This run uses the IHP SG13G2 PDK with a modified .lib file. The gates' delay, capacitance and power values were changed, so the results differ from those of the original IHP SG13G2. The other PDK files (.lef, .gds, wire RC) are unchanged.

File: config.mk
export PLATFORM = ihp-sg13g2
export DESIGN_NAME = regfile_write_arbiter
export DESIGN_NICKNAME = d
export VERILOG_FILES = /design/src/rtl/rf_arb_pkg.sv /design/src/rtl/regfile_write_arbiter_rr_pick.sv /design/src/rtl/regfile_write_arbiter.sv
export SDC_FILE = /design/constraint.sdc
export NUM_CORES = 1
export LEC_CHECK = 0
export BUFFER_PORTS_ARGS = -buffer_cell sg13g2_buf_2
export CAP_MARGIN = 0
export CORE_MARGIN = 20
export CORE_UTILIZATION = 37
export DETAILED_ROUTE_END_ITERATION = 10
export LIB_FILES = /design/modified/sg13g2_stdcell_typ_1p20V_25C.lib
export PLACE_DENSITY = 0.67
export SYNTH_ARGS = -nofsm -noshare
export SYNTH_HDL_FRONTEND = slang
export SYNTH_SLANG_ARGS = --single-unit
File: constraint.sdc
create_clock -name clk -period 4 [get_ports clk]
set_input_delay 0.4 -clock clk [delete_from_list [all_inputs] [get_ports clk]]
set_output_delay 0.4 -clock clk [all_outputs]
set_load 0.02 [all_outputs]
File: src/rtl/rf_arb_pkg.sv
// Shared types, widths and helpers for the register-file write arbiter.
package rf_arb_pkg;

  localparam int RF_ADDR_W  = 5;
  localparam int RF_DATA_W  = 32;
  localparam int RF_MAX_REQ = 8;
  localparam logic [RF_ADDR_W-1:0] RF_ZERO_REG = '0;

  typedef struct packed {
    logic [RF_ADDR_W-1:0] addr;
    logic [RF_DATA_W-1:0] data;
  } wr_req_t;

  function automatic logic [2:0] onehot_to_idx(input logic [RF_MAX_REQ-1:0] oh);
    logic [2:0] idx;
    idx = '0;
    for (int i = 0; i < RF_MAX_REQ; i++) begin
      if (oh[i]) idx = idx | 3'(i);
    end
    return idx;
  endfunction

endpackage

File: src/rtl/regfile_write_arbiter_rr_pick.sv
// rr_pick: combinational round-robin picker, scans from ptr+1 modulo N over req & mask.
// Latency: zero cycles. Backpressure: none, pure function of its inputs.
module rr_pick
  import rf_arb_pkg::*;
#(
  parameter int N = 3,
  localparam int IDX_W = (N > 1) ? $clog2(N) : 1
) (
  input  logic [N-1:0]     req,
  input  logic [IDX_W-1:0] ptr,
  input  logic [N-1:0]     mask,
  output logic [N-1:0]     gnt,
  output logic [IDX_W-1:0] idx,
  output logic             any_grant
);

  logic             found;
  logic [IDX_W-1:0] cand;

  always_comb begin
    gnt   = '0;
    found = 1'b0;
    cand  = '0;
    for (int k = 1; k <= N; k++) begin
      cand = IDX_W'((int'(ptr) + k) % N);
      if (!found && req[cand] && mask[cand]) begin
        gnt[cand] = 1'b1;
        found     = 1'b1;
      end
    end
  end

  assign idx       = IDX_W'(onehot_to_idx(RF_MAX_REQ'(gnt)));
  assign any_grant = |gnt;

endmodule

File: src/rtl/regfile_write_arbiter.sv
// Round-robin share of the register-file write port; address-0 writes are accepted but dropped.
// Latency: accepted in cycle N -> wr/writeAddr/in in cycle N+1. Backpressure: one-hot req_ready, none while hold=1.
// RF_ARB_FIXED_PRI_EN: requester 0 gets strict priority, 1..NUM_REQ-1 round-robin among themselves.
module regfile_write_arbiter
  import rf_arb_pkg::*;
#(
  parameter int NUM_REQ = 3,
  parameter int ADDR_W  = RF_ADDR_W,
  parameter int DATA_W  = RF_DATA_W
) (
  input  logic                      clk,
  input  logic                      reset,
  input  logic                      hold,
  input  logic [NUM_REQ-1:0]        req_valid,
  input  logic [NUM_REQ*ADDR_W-1:0] req_addr,
  input  logic [NUM_REQ*DATA_W-1:0] req_data,
  output logic [NUM_REQ-1:0]        req_ready,
  input  logic [ADDR_W-1:0]         readAddr1,
  input  logic [ADDR_W-1:0]         readAddr2,
  output logic                      wr,
  output logic [ADDR_W-1:0]         writeAddr,
  output logic [DATA_W-1:0]         in,
  output logic                      hazard1,
  output logic                      hazard2
);

  localparam int IDX_W = $clog2(NUM_REQ);

`ifdef RF_ARB_FIXED_PRI_EN
  localparam logic [NUM_REQ-1:0] PICK_MASK = {{(NUM_REQ-1){1'b1}}, 1'b0};
`else
  localparam logic [NUM_REQ-1:0] PICK_MASK = {NUM_REQ{1'b1}};
`endif

  logic [ADDR_W-1:0] addr_a [NUM_REQ];
  logic [DATA_W-1:0] data_a [NUM_REQ];

  logic [NUM_REQ-1:0] pick_gnt, gnt_sel;
  logic [IDX_W-1:0]   pick_idx, sel_idx;
  logic               pick_any, any_req, accept;

  logic [IDX_W-1:0]  ptr_d, ptr_q;
  logic              wr_d, wr_q;
  logic [ADDR_W-1:0] waddr_d, waddr_q;
  logic [DATA_W-1:0] wdata_d, wdata_q;

  always_comb begin
    for (int i = 0; i < NUM_REQ; i++) begin
      addr_a[i] = req_addr[i*ADDR_W +: ADDR_W];
      data_a[i] = req_data[i*DATA_W +: DATA_W];
    end
  end

  rr_pick #(.N(NUM_REQ)) u_pick (
    .req       (req_valid),
    .ptr       (ptr_q),
    .mask      (PICK_MASK),
    .gnt       (pick_gnt),
    .idx       (pick_idx),
    .any_grant (pick_any)
  );

  always_comb begin
    gnt_sel = pick_gnt;
    sel_idx = pick_idx;
    any_req = pick_any;
`ifdef RF_ARB_FIXED_PRI_EN
    if (req_valid[0]) begin
      gnt_sel = NUM_REQ'(1);
      sel_idx = '0;
      any_req = 1'b1;
    end
`endif
    accept    = any_req & ~hold;
    req_ready = accept ? gnt_sel : '0;
  end

  // Pointer only moves on an accepted transfer; under fixed priority it ignores requester 0.
  always_comb begin
    ptr_d = ptr_q;
`ifdef RF_ARB_FIXED_PRI_EN
    if (accept && (sel_idx != '0)) ptr_d = sel_idx;
`else
    if (accept) ptr_d = sel_idx;
`endif
  end

  always_comb begin
    wr_d    = accept && (addr_a[sel_idx] != ADDR_W'(RF_ZERO_REG));
    waddr_d = wr_d ? addr_a[sel_idx] : waddr_q;
    wdata_d = wr_d ? data_a[sel_idx] : wdata_q;
  end

  always_ff @(posedge clk or negedge reset) begin
    if (!reset) begin
      ptr_q   <= IDX_W'(NUM_REQ - 1);
      wr_q    <= 1'b0;
      waddr_q <= '0;
      wdata_q <= '0;
    end else begin
      ptr_q   <= ptr_d;
      wr_q    <= wr_d;
      waddr_q <= waddr_d;
      wdata_q <= wdata_d;
    end
  end

  assign wr        = wr_q;
  assign writeAddr = waddr_q;
  assign in        = wdata_q;
  assign hazard1   = wr_q && (waddr_q == readAddr1) && (waddr_q != ADDR_W'(RF_ZERO_REG));
  assign hazard2   = wr_q && (waddr_q == readAddr2) && (waddr_q != ADDR_W'(RF_ZERO_REG));

endmodule

File: ihp-sg13g2_excerpts/config.mk
# Excerpt of ihp-sg13g2/config.mk
# A value set with ?= is a default, which the design's own settings replace.
export DONT_USE_CELLS += \
sg13g2_lgcp_1 \
sg13g2_sighold \
sg13g2_slgcp_1 \
sg13g2_dfrbp_2
export CORE_MARGIN ?= 17.5
export PLACE_DENSITY ?= 0.65
export MIN_ROUTING_LAYER    ?= Metal2
export MAX_ROUTING_LAYER    ?= Metal5
File: ihp-sg13g2_excerpts/tech.lef
# Excerpt of ihp-sg13g2/lef/sg13g2_tech.lef
LAYER Metal2
  TYPE ROUTING ;
  DIRECTION VERTICAL ;
  PITCH 0.48 ;
  WIDTH 0.20 ;
END Metal2
LAYER Metal3
  TYPE ROUTING ;
  DIRECTION HORIZONTAL ;
  PITCH 0.42 ;
  WIDTH 0.20 ;
END Metal3
LAYER Metal4
  TYPE ROUTING ;
  DIRECTION VERTICAL ;
  PITCH 0.48 ;
  WIDTH 0.20 ;
END Metal4
LAYER Metal5
  TYPE ROUTING ;
  DIRECTION HORIZONTAL ;
  PITCH 0.42 ;
  WIDTH 0.20 ;
END Metal5
# Excerpt of ihp-sg13g2/lef/sg13g2_stdcell.lef
SITE CoreSite
  CLASS CORE ;
  SIZE 0.48 BY 3.78 ;
END CoreSite
File: ihp-sg13g2_excerpts/setRC.tcl
# Excerpt of ihp-sg13g2/setRC.tcl
# kohm/um and pF/um, for estimates until the routed wires are extracted.
set_layer_rc -layer Metal2 -resistance 2.53519E-03 -capacitance 1.69121E-04
set_layer_rc -layer Metal3 -resistance 1.54329E-03 -capacitance 1.82832E-04
set_layer_rc -layer Metal4 -resistance 6.31424E-04 -capacitance 1.66454E-04
set_layer_rc -layer Metal5 -resistance 6.84051E-04 -capacitance 8.57431E-05
set_wire_rc -signal -resistance 2.07259E-03 -capacitance 1.73072E-04
set_wire_rc -clock -resistance 2.48603E-03 -capacitance 1.44812E-04
File: ihp-sg13g2_excerpts/modified/cells.lib
/* Modified .lib (not the original IHP SG13G2 values) */
/* An excerpt, not the whole library; the values are the modified ones that the flow read. It holds,
   for a selection of cell families, the type with the most instances after synthesis of run 1. Some
   cells of the worst setup path after synthesis of run 1 are included. Some of that path's arcs
   have their delay table, with only the index points near the path's slews and loads. Of an arc's
   conditions, only those that set its delay on the path are kept. The other tables are samples, cut
   to their first index points. Other cells, attributes and tables are omitted. */
/* /design/modified/sg13g2_stdcell_typ_1p20V_25C.lib (modified) */
library (sg13g2_stdcell_typ_1p20V_25C) {
  delay_model : table_lookup;
  capacitive_load_unit (1,pf);
  leakage_power_unit : "1pW";
  time_unit : "1ns";
  voltage_unit : "1V";
  nom_voltage : 1.2;
  power_lut_template (POWER_7x7ds1) {
    variable_1 : input_transition_time;
    variable_2 : total_output_net_capacitance;
  }
  lu_table_template (TIMING_DELAY_7x7ds1) {
    variable_1 : input_net_transition;
    variable_2 : total_output_net_capacitance;
  }
  power_lut_template (passive_POWER_7x1ds1) {
    variable_1 : input_transition_time;
  }
  cell (sg13g2_a21oi_2) {
    area : 14.5152;
    pin (Y) {
      direction : "output";
      function : "!((A1*A2)+B1)";
      max_capacitance : 0.6;
      timing () {
        related_pin : "A2";
        timing_sense : negative_unate;
        timing_type : combinational;
        cell_fall (TIMING_DELAY_7x7ds1) {
          index_1 ("0.0186, 0.0966, 0.174, 0.3294");
          index_2 ("0.001, 0.0468, 0.078");
          values ( \
            "0.0790067, 0.267574, 0.392006", \
            "0.133279, 0.340105, 0.465524", \
            "0.168075, 0.402705, 0.533314", \
            "0.215903, 0.506088, 0.651848" \
          );
        }
      }
    }
    pin (A1) {
      direction : "input";
      capacitance : 0.00633621;
    }
    pin (A2) {
      direction : "input";
      capacitance : 0.00662751;
    }
    pin (B1) {
      direction : "input";
      capacitance : 0.00614772;
    }
  }
  cell (sg13g2_a221oi_1) {
    area : 14.5152;
    cell_leakage_power : 172.063;
    pin (Y) {
      direction : "output";
      function : "!((A1*A2)+(B1*B2)+C1)";
      max_capacitance : 0.3;
    }
    pin (A1) {
      direction : "input";
      capacitance : 0.00323354;
    }
    pin (A2) {
      direction : "input";
      capacitance : 0.00327269;
    }
    pin (B1) {
      direction : "input";
      capacitance : 0.00318774;
    }
    pin (B2) {
      direction : "input";
      capacitance : 0.00329244;
    }
    pin (C1) {
      direction : "input";
      capacitance : 0.00311293;
    }
  }
  cell (sg13g2_and3_1) {
    area : 12.7008;
    cell_leakage_power : 111.463;
    pin (X) {
      direction : "output";
      function : "(A*B*C)";
      max_capacitance : 0.3;
      timing () {
        related_pin : "A";
        timing_sense : positive_unate;
        timing_type : combinational;
        cell_rise (TIMING_DELAY_7x7ds1) {
          index_1 ("0.0186, 0.0966, 0.174");
          index_2 ("0.001, 0.0234, 0.039");
          values ( \
            "0.172609, 0.317775, 0.402184", \
            "0.233664, 0.379811, 0.464772", \
            "0.27811, 0.427204, 0.512208" \
          );
        }
      }
    }
    pin (A) {
      direction : "input";
      capacitance : 0.00347394;
    }
    pin (B) {
      direction : "input";
      capacitance : 0.00344474;
    }
    pin (C) {
      direction : "input";
      capacitance : 0.0034558;
    }
  }
  cell (sg13g2_buf_1) {
    area : 7.2576;
    cell_leakage_power : 108.111;
    pin (X) {
      direction : "output";
      function : "A";
      max_capacitance : 0.3;
    }
    pin (A) {
      direction : "input";
      capacitance : 0.00203705;
    }
  }
  cell (sg13g2_buf_16) {
    area : 45.36;
    pin (X) {
      direction : "output";
      function : "A";
      max_capacitance : 4.8;
      timing () {
        related_pin : "A";
        timing_sense : positive_unate;
        timing_type : combinational;
        cell_fall (TIMING_DELAY_7x7ds1) {
          index_1 ("0.0186, 0.0966");
          index_2 ("0.001, 0.3744, 0.624");
          values ( \
            "0.0706976, 0.145107, 0.185149", \
            "0.112176, 0.188035, 0.227978" \
          );
        }
      }
    }
    pin (A) {
      direction : "input";
      capacitance : 0.0153449;
    }
  }
  cell (sg13g2_dfrbpq_1) {
    area : 48.9888;
    cell_leakage_power : 740.248;
    pin (Q) {
      direction : "output";
      function : "IQ";
      max_capacitance : 0.3;
      timing () {
        related_pin : "CLK";
        timing_sense : non_unate;
        timing_type : rising_edge;
        cell_rise (TIMING_DELAY_7x7ds1) {
          index_1 ("0.0186, 0.0966");
          index_2 ("0.001, 0.0234, 0.039");
          values ( \
            "0.239157, 0.338981, 0.405254", \
            "0.296641, 0.397344, 0.463795" \
          );
        }
      }
    }
    pin (CLK) {
      direction : "input";
      capacitance : 0.00296356;
      internal_power () {
        rise_power (passive_POWER_7x1ds1) {
          index_1 ("0.0186, 0.0966, 0.174");
          values ( \
            "0.0107154, 0.0103407, 0.0103663" \
          );
        }
      }
    }
    pin (D) {
      direction : "input";
      capacitance : 0.00151899;
    }
    pin (RESET_B) {
      direction : "input";
      capacitance : 0.00544273;
    }
    ff (IQ,IQN) {
      clear : "RESET_B'";
      clocked_on : "CLK";
      next_state : "D";
    }
  }
  cell (sg13g2_inv_1) {
    area : 5.4432;
    cell_leakage_power : 64.2633;
    pin (Y) {
      direction : "output";
      function : "!(A)";
      max_capacitance : 0.3;
      timing () {
        related_pin : "A";
        timing_sense : negative_unate;
        timing_type : combinational;
        cell_rise (TIMING_DELAY_7x7ds1) {
          index_1 ("0.0186, 0.0966");
          index_2 ("0.001, 0.0234");
          values ( \
            "0.0228268, 0.0942356", \
            "0.0442151, 0.141391" \
          );
        }
      }
    }
    pin (A) {
      direction : "input";
      capacitance : 0.00392841;
    }
  }
  cell (sg13g2_mux2_1) {
    area : 18.144;
    cell_leakage_power : 251.266;
    pin (X) {
      direction : "output";
      function : "(!S*A0)+(S*A1)";
      max_capacitance : 0.3;
      timing () {
        related_pin : "S";
        timing_sense : negative_unate;
        timing_type : combinational;
        when : "(A0 * !A1)";
        cell_rise (TIMING_DELAY_7x7ds1) {
          index_1 ("0.0186, 0.0966, 0.174");
          index_2 ("0.001, 0.0234, 0.039");
          values ( \
            "0.145608, 0.232853, 0.287894", \
            "0.187567, 0.274943, 0.330002", \
            "0.213662, 0.301005, 0.355964" \
          );
        }
      }
      internal_power () {
        related_pin : "S";
        rise_power (POWER_7x7ds1) {
          index_1 ("0.0186, 0.0966");
          index_2 ("0.001, 0.0234, 0.039");
          values ( \
            "0.012889, 0.0134295, 0.0134685", \
            "0.0127593, 0.0132724, 0.0133553" \
          );
        }
      }
    }
    pin (A0) {
      direction : "input";
      capacitance : 0.00378155;
    }
    pin (A1) {
      direction : "input";
      capacitance : 0.00392307;
    }
    pin (S) {
      direction : "input";
      capacitance : 0.00686842;
    }
  }
  cell (sg13g2_nand2_1) {
    area : 7.2576;
    cell_leakage_power : 112.119;
    pin (Y) {
      direction : "output";
      function : "!(A*B)";
      max_capacitance : 0.3;
    }
    pin (A) {
      direction : "input";
      capacitance : 0.00274163;
    }
    pin (B) {
      direction : "input";
      capacitance : 0.00282921;
    }
  }
  cell (sg13g2_nand2b_2) {
    area : 14.5152;
    pin (Y) {
      direction : "output";
      function : "!(!A_N*B)";
      max_capacitance : 0.6;
      timing () {
        related_pin : "A_N";
        timing_sense : positive_unate;
        timing_type : combinational;
        cell_rise (TIMING_DELAY_7x7ds1) {
          index_1 ("0.0966, 0.174");
          index_2 ("0.001, 0.0468");
          values ( \
            "0.186726, 0.306713", \
            "0.233059, 0.355016" \
          );
        }
      }
    }
    pin (A_N) {
      direction : "input";
      capacitance : 0.0020897;
    }
    pin (B) {
      direction : "input";
      capacitance : 0.00533488;
    }
  }
  cell (sg13g2_nor2_1) {
    area : 7.2576;
    cell_leakage_power : 83.7527;
    pin (Y) {
      direction : "output";
      function : "!(A+B)";
      max_capacitance : 0.3;
      internal_power () {
        related_pin : "B";
        rise_power (POWER_7x7ds1) {
          index_1 ("0.0186, 0.0966, 0.174");
          index_2 ("0.001, 0.0234, 0.039");
          values ( \
            "0.00197527, 0.00234472, 0.00234694", \
            "0.0019015, 0.00212074, 0.00215215", \
            "0.00203776, 0.00210118, 0.00211801" \
          );
        }
      }
    }
    pin (A) {
      direction : "input";
      capacitance : 0.00337515;
    }
    pin (B) {
      direction : "input";
      capacitance : 0.00324016;
    }
  }
  cell (sg13g2_nor4_2) {
    area : 21.7728;
    pin (Y) {
      direction : "output";
      function : "!(A+B+C+D)";
      max_capacitance : 0.6;
      timing () {
        related_pin : "C";
        timing_sense : negative_unate;
        timing_type : combinational;
        cell_rise (TIMING_DELAY_7x7ds1) {
          index_1 ("0.0966, 0.174, 0.3294");
          index_2 ("0.001, 0.0468");
          values ( \
            "0.183112, 0.62428", \
            "0.208417, 0.662898", \
            "0.244712, 0.741148" \
          );
        }
      }
    }
    pin (A) {
      direction : "input";
      capacitance : 0.00639236;
    }
    pin (B) {
      direction : "input";
      capacitance : 0.00634605;
    }
    pin (C) {
      direction : "input";
      capacitance : 0.00629599;
    }
    pin (D) {
      direction : "input";
      capacitance : 0.00614271;
    }
  }
  cell (sg13g2_o21ai_1) {
    area : 9.072;
    cell_leakage_power : 143.103;
    pin (Y) {
      direction : "output";
      function : "!((A1+A2)*B1)";
      max_capacitance : 0.3;
      timing () {
        related_pin : "A1";
        timing_sense : negative_unate;
        timing_type : combinational;
        cell_rise (TIMING_DELAY_7x7ds1) {
          index_1 ("0.0186, 0.0966, 0.174");
          index_2 ("0.001, 0.0234, 0.039");
          values ( \
            "0.0975886, 0.326495, 0.483237", \
            "0.139209, 0.373807, 0.530961", \
            "0.166271, 0.414297, 0.572027" \
          );
        }
      }
    }
    pin (A1) {
      direction : "input";
      capacitance : 0.00354013;
    }
    pin (A2) {
      direction : "input";
      capacitance : 0.00350763;
    }
    pin (B1) {
      direction : "input";
      capacitance : 0.00337011;
    }
  }
  cell (sg13g2_or2_2) {
    area : 10.8864;
    cell_leakage_power : 166.438;
    pin (X) {
      direction : "output";
      function : "(A+B)";
      max_capacitance : 0.6;
      timing () {
        related_pin : "A";
        timing_sense : positive_unate;
        timing_type : combinational;
        cell_rise (TIMING_DELAY_7x7ds1) {
          index_1 ("0.0186, 0.0966, 0.174");
          index_2 ("0.001, 0.0468, 0.078");
          values ( \
            "0.0945399, 0.196226, 0.258214", \
            "0.153533, 0.25631, 0.318275", \
            "0.193833, 0.299653, 0.361515" \
          );
        }
      }
    }
    pin (A) {
      direction : "input";
      capacitance : 0.00252977;
    }
    pin (B) {
      direction : "input";
      capacitance : 0.00235214;
    }
  }
  cell (sg13g2_xnor2_1) {
    area : 14.5152;
    cell_leakage_power : 179.186;
    pin (Y) {
      direction : "output";
      function : "!(A^B)";
      max_capacitance : 0.3;
      timing () {
        related_pin : "A";
        timing_sense : non_unate;
        timing_type : combinational;
        cell_rise (TIMING_DELAY_7x7ds1) {
          index_1 ("0.0186, 0.0966");
          index_2 ("0.001, 0.0234, 0.039");
          values ( \
            "0.0990009, 0.339275, 0.502952", \
            "0.149127, 0.397821, 0.56216" \
          );
        }
      }
    }
    pin (A) {
      direction : "input";
      capacitance : 0.0069148;
    }
    pin (B) {
      direction : "input";
      capacitance : 0.00625862;
    }
  }
}
Results with the modified .lib:
[Cells and area after synthesis of run 1, for the excerpt's cell types]
Instances and area
  nor2_1: number 110, area of all instances 798.3 um^2
  dfrbpq_1: number 40, area of all instances 1959.6 um^2
  mux2_1: number 25, area of all instances 453.6 um^2
  buf_1: number 10, area of all instances 72.6 um^2
  o21ai_1: number 8, area of all instances 72.6 um^2
  inv_1: number 8, area of all instances 43.5 um^2
  xnor2_1: number 6, area of all instances 87.1 um^2
  a221oi_1: number 5, area of all instances 72.6 um^2
  nand2_1: number 5, area of all instances 36.3 um^2
  buf_16: number 3, area of all instances 136.1 um^2
  a21oi_2: number 2, area of all instances 29.0 um^2
  and3_1: number 2, area of all instances 25.4 um^2
  or2_2: number 2, area of all instances 21.8 um^2
  nor4_2: number 1, area of all instances 21.8 um^2
  nand2b_2: number 1, area of all instances 14.5 um^2
  types not in the excerpt (18): number 77, area of all instances 892.6 um^2
  all cells: number 305, area of all instances 4737.4 um^2

[Worst setup path after synthesis of run 1, arc by arc]
No wires, ideal clock.
Launch
  path kind: register -> register
  launch clock arrival: 0.0000 ns
Arcs
  dfrbpq_1: pins CLK -> Q, edge in and out rise -> rise, input slew 0.0000 ns, load 0.0153 pF, arc delay 0.2890 ns
  nand2b_2: pins A_N -> Y, edge in and out rise -> rise, input slew 0.1102 ns, load 0.0100 pF, arc delay 0.2187 ns
  a21oi_2: pins A2 -> Y, edge in and out rise -> fall, input slew 0.0716 ns, load 0.0157 pF, arc delay 0.1804 ns
  a221oi_1: pins A2 -> Y, edge in and out fall -> rise, input slew 0.1331 ns, load 0.0034 pF, arc delay 0.3492 ns
  a21oi_1: pins A2 -> Y, edge in and out rise -> fall, input slew 0.2237 ns, load 0.0090 pF, arc delay 0.2802 ns
  nor4_2: pins C -> Y, edge in and out fall -> rise, input slew 0.2013 ns, load 0.0104 pF, arc delay 0.3099 ns
  a21oi_2: pins A2 -> Y, edge in and out rise -> fall, input slew 0.2670 ns, load 0.0076 pF, arc delay 0.2352 ns
  buf_8: pins A -> X, edge in and out fall -> fall, input slew 0.1380 ns, load 0.0928 pF, arc delay 0.1645 ns
  buf_16: pins A -> X, edge in and out fall -> fall, input slew 0.0594 ns, load 0.0680 pF, arc delay 0.1059 ns
  mux2_1: pins S -> X, edge in and out fall -> rise, input slew 0.0334 ns, load 0.0015 pF, arc delay 0.1556 ns
End of the path
  arrival time: 2.2887 ns
  data required time: 3.8125 ns
  setup slack: 1.5238 ns

Results with the modified .lib:
==> results by stage, run 1 <==
Run status:
- The flow ran to the end, and the final reports show no timing, DRC or antenna violations.

Timing:
- The part of the cycle the worst path needs is 81.5%.
- The final hold violation count is 0.
- For the final database, setup skew stands at 0.00695 ns.
- The minimum clock period after layout is 3.26 ns.
- In the final timing run, aggregate negative setup slack is 0 ns.
- The max-fanout violation count is 0.
- Setup repair after global routing left no endpoint under its margin.
- The transition at the pin with the smallest max-transition slack is approximately 0.8 ns.
- Headroom to the max-slew limit came out at between 60 and 70%.
- The maximum operating frequency is 307 MHz.
- The number of pins exceeding their max-slew limit in the final report is 0.
- The number of setup violations in the final report is 0.
- The worst-case hold slack is between 0.4 and 0.5 ns.

Drt:
- For this run, design rule violations remaining after detail routing come to 0.
- Once detail routing completed, the nets flagged for antenna violations numbered 0.
- After detailed routing, the number of vias per cell comes to roughly 5.2.
- In the detailed route, the total length drawn on Metal3 is 6020 um.
- The routed wire length is about 13000 um.
- In the final routing, the length of wire on Metal2 measures 6710 um.
- The first routing iteration left 117 violations.
- The per-cell routed wire length is between 20 and 30 um.
- Before antenna repair, the detailed router went through 4 iterations.
- The routed length on Metal4 is approximately 200 um.
- The detailed router placed 2586 vias in this run.

Floorplan:
- The total I/O pin count is between 150 and 200.
- The floorplan has 29 rows.
- The floorplan step defined a die boundary enclosing 23500 sq um.
- Once the floorplan was initialized, standard cells occupied 38.3% of the core.
- The tap cell count is 0.
- After floorplanning, the core was sized to cover 12400 sq um.
- The die outline height is 153 um.
- The die span in x is 153 um.

Logic synthesis:
- In the synthesized netlist the dominant register cell turns out to be dfrbpq_1.
- The area share of the largest cell type after synthesis is 41.4%.
- The flip-flop and latch count after synthesis is 40.
- The sequential share of the synthesized area is between 40% and 50%.
- The unique cell type count in the Yosys netlist is 33.
- The total nets after synthesis is 432.
- Each instance of the synthesized netlist takes up on average 15.5 sq um.
- Of all cell types, the one taking the most synthesized area is dfrbpq_1.
- Ranked by total cell area, the synthesized netlist is headed by dfrbpq_1 (41%), nor2_1 (17%), mux2_1 (9.6%).
- The post-synthesis instance area is 4740 sq um.
- The post-synthesis cell count is 305.
- The most instantiated library cell after synthesis is nor2_1.
- The number of synthesis warnings is 1.
- After synthesis, the most frequently instantiated cells are nor2_1 (110), dfrbpq_1 (40), nor3_1 (38), mux2_1 (25), buf_1 (10).

GRT:
- Entering global routing, the biggest net connects 9 pins.
- The global-route wire length before repair is 19400 um.
- The total routing usage reported by global routing is under 10%.
- The total overflow left after global routing is 0.
- The initial antenna violation count is 0.
- The number of global-route vias before repair is about 2800.

Clock network:
- Post-CTS repair changed the size of 0 cells.
- The clock-pin slew reported for the worst setup and hold paths after clock tree synthesis is around 0.050 ns.
- The clock latency at the later pin of the worst-skew pair is 0.26 ns.
- The CTS buffer count is 9.
- After clock tree synthesis, the setup repair step added 0 buffers.
- TritonCTS built the clock tree.
- The clock sink count is 40.
- The buffer type at the clock tree root is buf_4.
- The maximum root-to-sink buffer count is 2.
- Hold repair after CTS inserted 0 buffers.
- In this run the number of H-tree levels came out at 3.

Place:
- The placed wire-length estimate after detailed placement is around 11000 um.
- The last weighted congestion value of the routability-driven placer is 0.592.
- During placement, the flow inserted port buffers numbering approximately 170.

Critical path:
- The signal arrival time at the worst endpoint is 3.33 ns.
- STA puts the critical path data required time at 4.07 ns.
- The class of the most critical setup path is flop to flop.
- The sort of element at the start of the critical path is a flop.
- The type of element capturing the critical path is a flop.
- Along the worst path, the maximum fanout reaches 8.

Layout:
- The repair_antennas step left the layout with diodes totalling 0.
- The area growth from synthesis to final layout is 33.7%.
- Cells with a size suffix above 1 make up between 30 and 40% of the layout.
- The number of nets in the finished design is 625.

Power:
- The cell area power density is slightly above 200 nW/um^2.
- The worst-case vdd ir drop is ~2300 uV.
- For this design the static power due to leakage is 0.504 uW.

Hold path:
- The path type of the worst min-delay path is primary input to asynchronous set/reset pin.

Job:
- The max-capacitance violation count is 0.
[final cells by class]
type                       instances  area, sq um
fill                             729         6030
sequential                        40         1960
timing repair buffer             199         1770
multi-input combinational        239         2420
clock buffer                       9          131
inverter                           9         54.4
[final timing paths]
| kind | slack [ns] | endpoint | start | cells past startpoint |
|---|---|---|---|---|
| max | 0.74 | in[15] | ptr_q[1] | 8 |
| min | 0.46 | in[11] | reset | 1 |
| max reg2reg | 0.74 | in[15] | ptr_q[1] | 8 |
| min reg2reg | 0.48 | in[31] | in[31] | 1 |
| max in group asynchronous | 2.96 | in[0] | reset | 3 |
| min in group clk | 0.48 | in[31] | in[31] | 1 |
[kinds of logic after synthesis]
group	count (synthesis)	share of synthesized area, %
buf+inv	26	7.55
xor+xnor	10	3.06
flops	40	41.4
compound gates	21	5.09
mux	32	12.5
simple gates	176	30.4
[routing by layer]
| metal | up-vias | global-route usage, % | part of all wire (%) |
|---|---|---|---|
| Metal1 | 1434 | - | - |
| Metal2 | 1122 | 18.0 | 52 |
| Metal3 | 30 | 12.4 | 47 |
| Metal4 | 0 | 0 | 1.5 |
| Metal5 | - | 0 | 0 |
[layout by cell type (no fill, tap or decap), types with 3 or more instances in the layout]
cell type	count
a21o_1	3
a221oi_1	5
buf_1	27
buf_2	170
buf_4	11
dfrbpq_1	40
inv_1	8
mux2_1	25
mux2_2	7
nand2_1	5
nand2b_1	3
nor2_1	110
nor2b_1	3
nor3_1	38
o21ai_1	8
xnor2_1	6
xor2_1	4
[state kept, by name, summed over array words and instances, names as in the netlist]
signal	cells
wr	1
in	32
writeAddr	5
ptr_q	2
[critical path: stages, from the launching register on]
cell      delay, ns
dfrbpq_1       0.35
and2_2         0.29
a221oi_1       0.72
nor2_1         0.21
a21oi_1        0.34
nor4_2         0.18
a21oi_2        0.34
buf_1          0.35
mux2_1         0.29
[metrics by stage]
stage	cells	setup slack (ns)	area, sq um	utilization, %	total power, uW
after CTS	496	0.734	6330	51.2	1320
after detailed placement	487	0.663	6200	50.2	1160
after global placement	487	0.844	6200	50.2	1150
after global routing	496	0.440	6330	51.2	1380
after floorplan	305	1.52	4740	-	989
final	496	0.739	6330	51.2	1310
[power by group]
group	total [uW]	switching, uW	internal, uW
sequential	700	47.9	652
combinational	447	238	209
clock	159	89.0	69.2
(Power assumes the default switching activity.)
==> inputs of run 2 (changes only) <==
PLACE_DENSITY = 0.69   (was 0.67)
clock period = 2.9 ns   (was 4 ns; I/O delays follow)
Results with the modified .lib:
==> results by stage, run 2 (same netlist as run 1, synthesis figures left out) <==
Critical path:
- The capture instance of the worst register-to-register path is writeAddr[3].
- The most frequent cell on the critical path is a21oi_2.
- The highest fanout seen on the critical path is 8 (unchanged).
- On the critical path, the stage with the largest delay is an instance of a221oi_1.
- The termination of the worst setup path is writeAddr[3].
- The signal arrival time at the worst endpoint came to 2.75 ns (-0.58 ns).
- The beginning of the critical path is ptr_q[0].
- The signal on the critical path passes through nand2b_2 > a21oi_2 > a221oi_1 > a21oi_2 > nor4_2 > a21oi_2 > buf_4 > buf_1 > o21ai_1.
- The startpoint identified for the worst register-to-register timing path is ptr_q[0].
- The setup slack on the worst flop-to-flop path came to 0.19 ns (-0.55 ns).
- The type of element capturing the critical path is a flop.
- The required time of the critical path is 2.93 ns (-1.14 ns).
- The setup path with the least slack is of type flop to flop.
- The worst setup path is launched from a flop.
- The number of cells traversed by the worst register-to-register path was 9 (+1).
- The worst stage delay on the critical path was 0.43 ns (-0.29 ns).

Timing:
- The maximum operating frequency is 369 MHz (+20%).
- The number of setup violations in the final report is 0 (unchanged).
- The max-slew headroom at the worst pin is 86.1% (+17 points).
- The transition at the pin with the smallest max-transition slack is 0.349 ns (-0.434 ns).
- The max-fanout violation count is 0 (unchanged).
- The worst clock skew is 0.00413 ns (-0.00283 ns).
- The minimum clock period after layout is 2.71 ns (-0.547 ns).
- The final worst slack was 0.186 ns (-0.553 ns).
- The part of the cycle the worst path needs is 93.6% (+12 points).
- The number of pins exceeding their max-slew limit in the final report is 0 (unchanged).
- The final hold violation count is 0 (unchanged).

Place:
- The last weighted congestion value of the routability-driven placer came to 0.583 (-1.6%).
- The placed wire-length estimate after detailed placement was 11100 um (-1.2%).
- The count of placed standard cells including taps was 486 (-0.21%).
- The placement-stage worst setup slack was 0.0297 ns (-0.633 ns).
- The port buffer count came to 169 (unchanged).

Drt:
- The number of nets still failing antenna checks after routing is 0 (unchanged).
- The routed length on Metal4 is 16 um (-92%).
- The per-cell via count in the routed design is 5.11 (-1.9%).
- The DRC violation total after the first TritonRoute iteration is 86 (-26%).
- The routed wire length on Metal3 is 5990 um (-0.43%).
- The residual DRC count is 0 (unchanged).
- The via count is 2541 (-1.7%).
- The wire length the detailed router placed on Metal2 was 6770 um (+0.89%).
- The topmost layer with routed signal wires is Metal4.
- The routed wire length is 12800 um (-1.1%).
- The number of iterations in the first detailed-routing pass was 4 (unchanged).
- The per-cell routed wire length is 25.7 um (-1.3%).

Layout:
- The number of non-filler instances in the completed layout is 497 (+0.20%).
- The library cells used most frequently in the layout, excluding fill and tap cells, are buf_2 (170), nor2_1 (110), dfrbpq_1 (39).
- The share of post-route cells with drive strength above 1 is 41.2% (+1.3 points).
- The number of nets in the finished design came to 626 (+0.16%).
- The most common library cell in the layout ignoring fill and taps is buf_2.
- The number of flip-flops in the largest register was 32 (unchanged).
- The antenna diode instance count is 0 (unchanged).
- The layout filler cell count is 731 (+0.27%).
- From synthesis to final layout, the design area changed by 35.1%.

GRT:
- The initial antenna violation count is 0 (unchanged).
- The overflow left after global routing came to 0 (unchanged).
- The number of global-route vias before repair is 2895 (+1.9%).
- The largest net degree at the start of global routing is 9 (unchanged).
- The total routing usage reported by global routing is 7.40% (-0.051 points).
- The global-route wire length before repair is 19500 um (+0.45%).

Power:
- The static power due to leakage is 0.500 uW (-0.88%).
- The cell area power density was 282 nW/um^2 (+37%).
- The worst-case vdd ir drop is 4470 uV (+91%).

Clock network:
- The clock sink count is 40 (unchanged).
- The CTS buffer count was 9 (unchanged).
- The clock-pin slew reported for the worst setup and hold paths after clock tree synthesis is 0.05 ns (about the same).
- The buffer type at the clock tree root is buf_4.
- The maximum root-to-sink buffer count is 2 (unchanged).
- The clock latency at the later pin of the worst-skew pair came to 0.25 ns (about the same).
- TritonCTS built the clock tree.
- The H-tree level count is 3 (unchanged).

Floorplan:
- The total I/O pin count is 170 (unchanged).
- The effective utilization at floorplan is 38.3% (unchanged).
- The die span in x is 153 um (unchanged).
- The tap cell count is 0 (unchanged).
- The die outline height is 153 um (unchanged).
- The placement row count is 29 (unchanged).
- The die outline area came to 23500 sq um (unchanged).
- The placeable core region is 12400 sq um (unchanged).

Job:
- The max-capacitance violation count is 0 (unchanged).

Run status:
- The run finished with clean final reports.

Hold path:
- The path type of the worst min-delay path is primary input to asynchronous set/reset pin.
-- run 2: timing repair --
item                                   in CTS  in global routing
endpoints found under the hold margin       0                  0
gates resized for setup                     0                  7
hold buffers                                0                  0
setup buffers                               0                  2
setup endpoints to repair                   0                 30
-- run 2: report_power, final --
group / total, uW / switching, uW / internal (uW)
Combinational: 624 / 330 / 294
Sequential: 967 / 66.4 / 901
Clock: 216 / 120 / 95.4
-- run 2: cell type report --
cell class	instances	area (sq um)	share of cell area, %
repair buffers	200	1810	28.4
clock buffers	9	131	2.04
multi-input cells	239	2440	38.1
inverters	9	54.4	0.851
flip-flops and latches	40	1960	30.6
-- run 2: worst min path at each step --
stage	from	depth (start not counted)	endpoint	slack [ns]
2_1_floorplan	reset	0	in[0]	0.44
3_3_place_gp	in[19]	1	in[19]	0.46
3_5_place_dp	in[29]	1	in[29]	0.46
4_1_cts	reset	1	in[29]	0.37
5_1_grt	reset	1	in[15]	0.36
6_report	reset	1	in[31]	0.38
-- run 2: metrics by stage --
step,hold slack (ns),power [uW],util [%],setup TNS [ns],area (sq um)
2_1_floorplan,0.438,1360,-,0,4740
3_3_place_gp,0.459,1590,50.3,0,6220
3_5_place_dp,0.460,1600,50.3,0,6220
4_1_cts,0.369,1820,51.3,0,6350
5_1_grt,0.359,1900,51.8,-0.0265,6400
6_report,0.376,1810,51.8,0,6400
-- run 2: critical path, delay by kind of cell, from the launching register on --
| kind | cells | cell delay (ns) |
|---|---|---|
| buffers and inverters | 2 | 0.31 |
| AOI/OAI and AO/OA | 5 | 1.29 |
| DFF | 1 | 0.32 |
| and+or+nand+nor | 2 | 0.56 |
-- run 2: per-layer routing --
| layer | track usage, % | vias up |
|---|---|---|
| Metal5 | 0 | - |
| Metal4 | 0 | 0 |
| Metal3 | 12.8 | 8 |
| Metal2 | 17.2 | 1096 |
| Metal1 | - | 1437 |
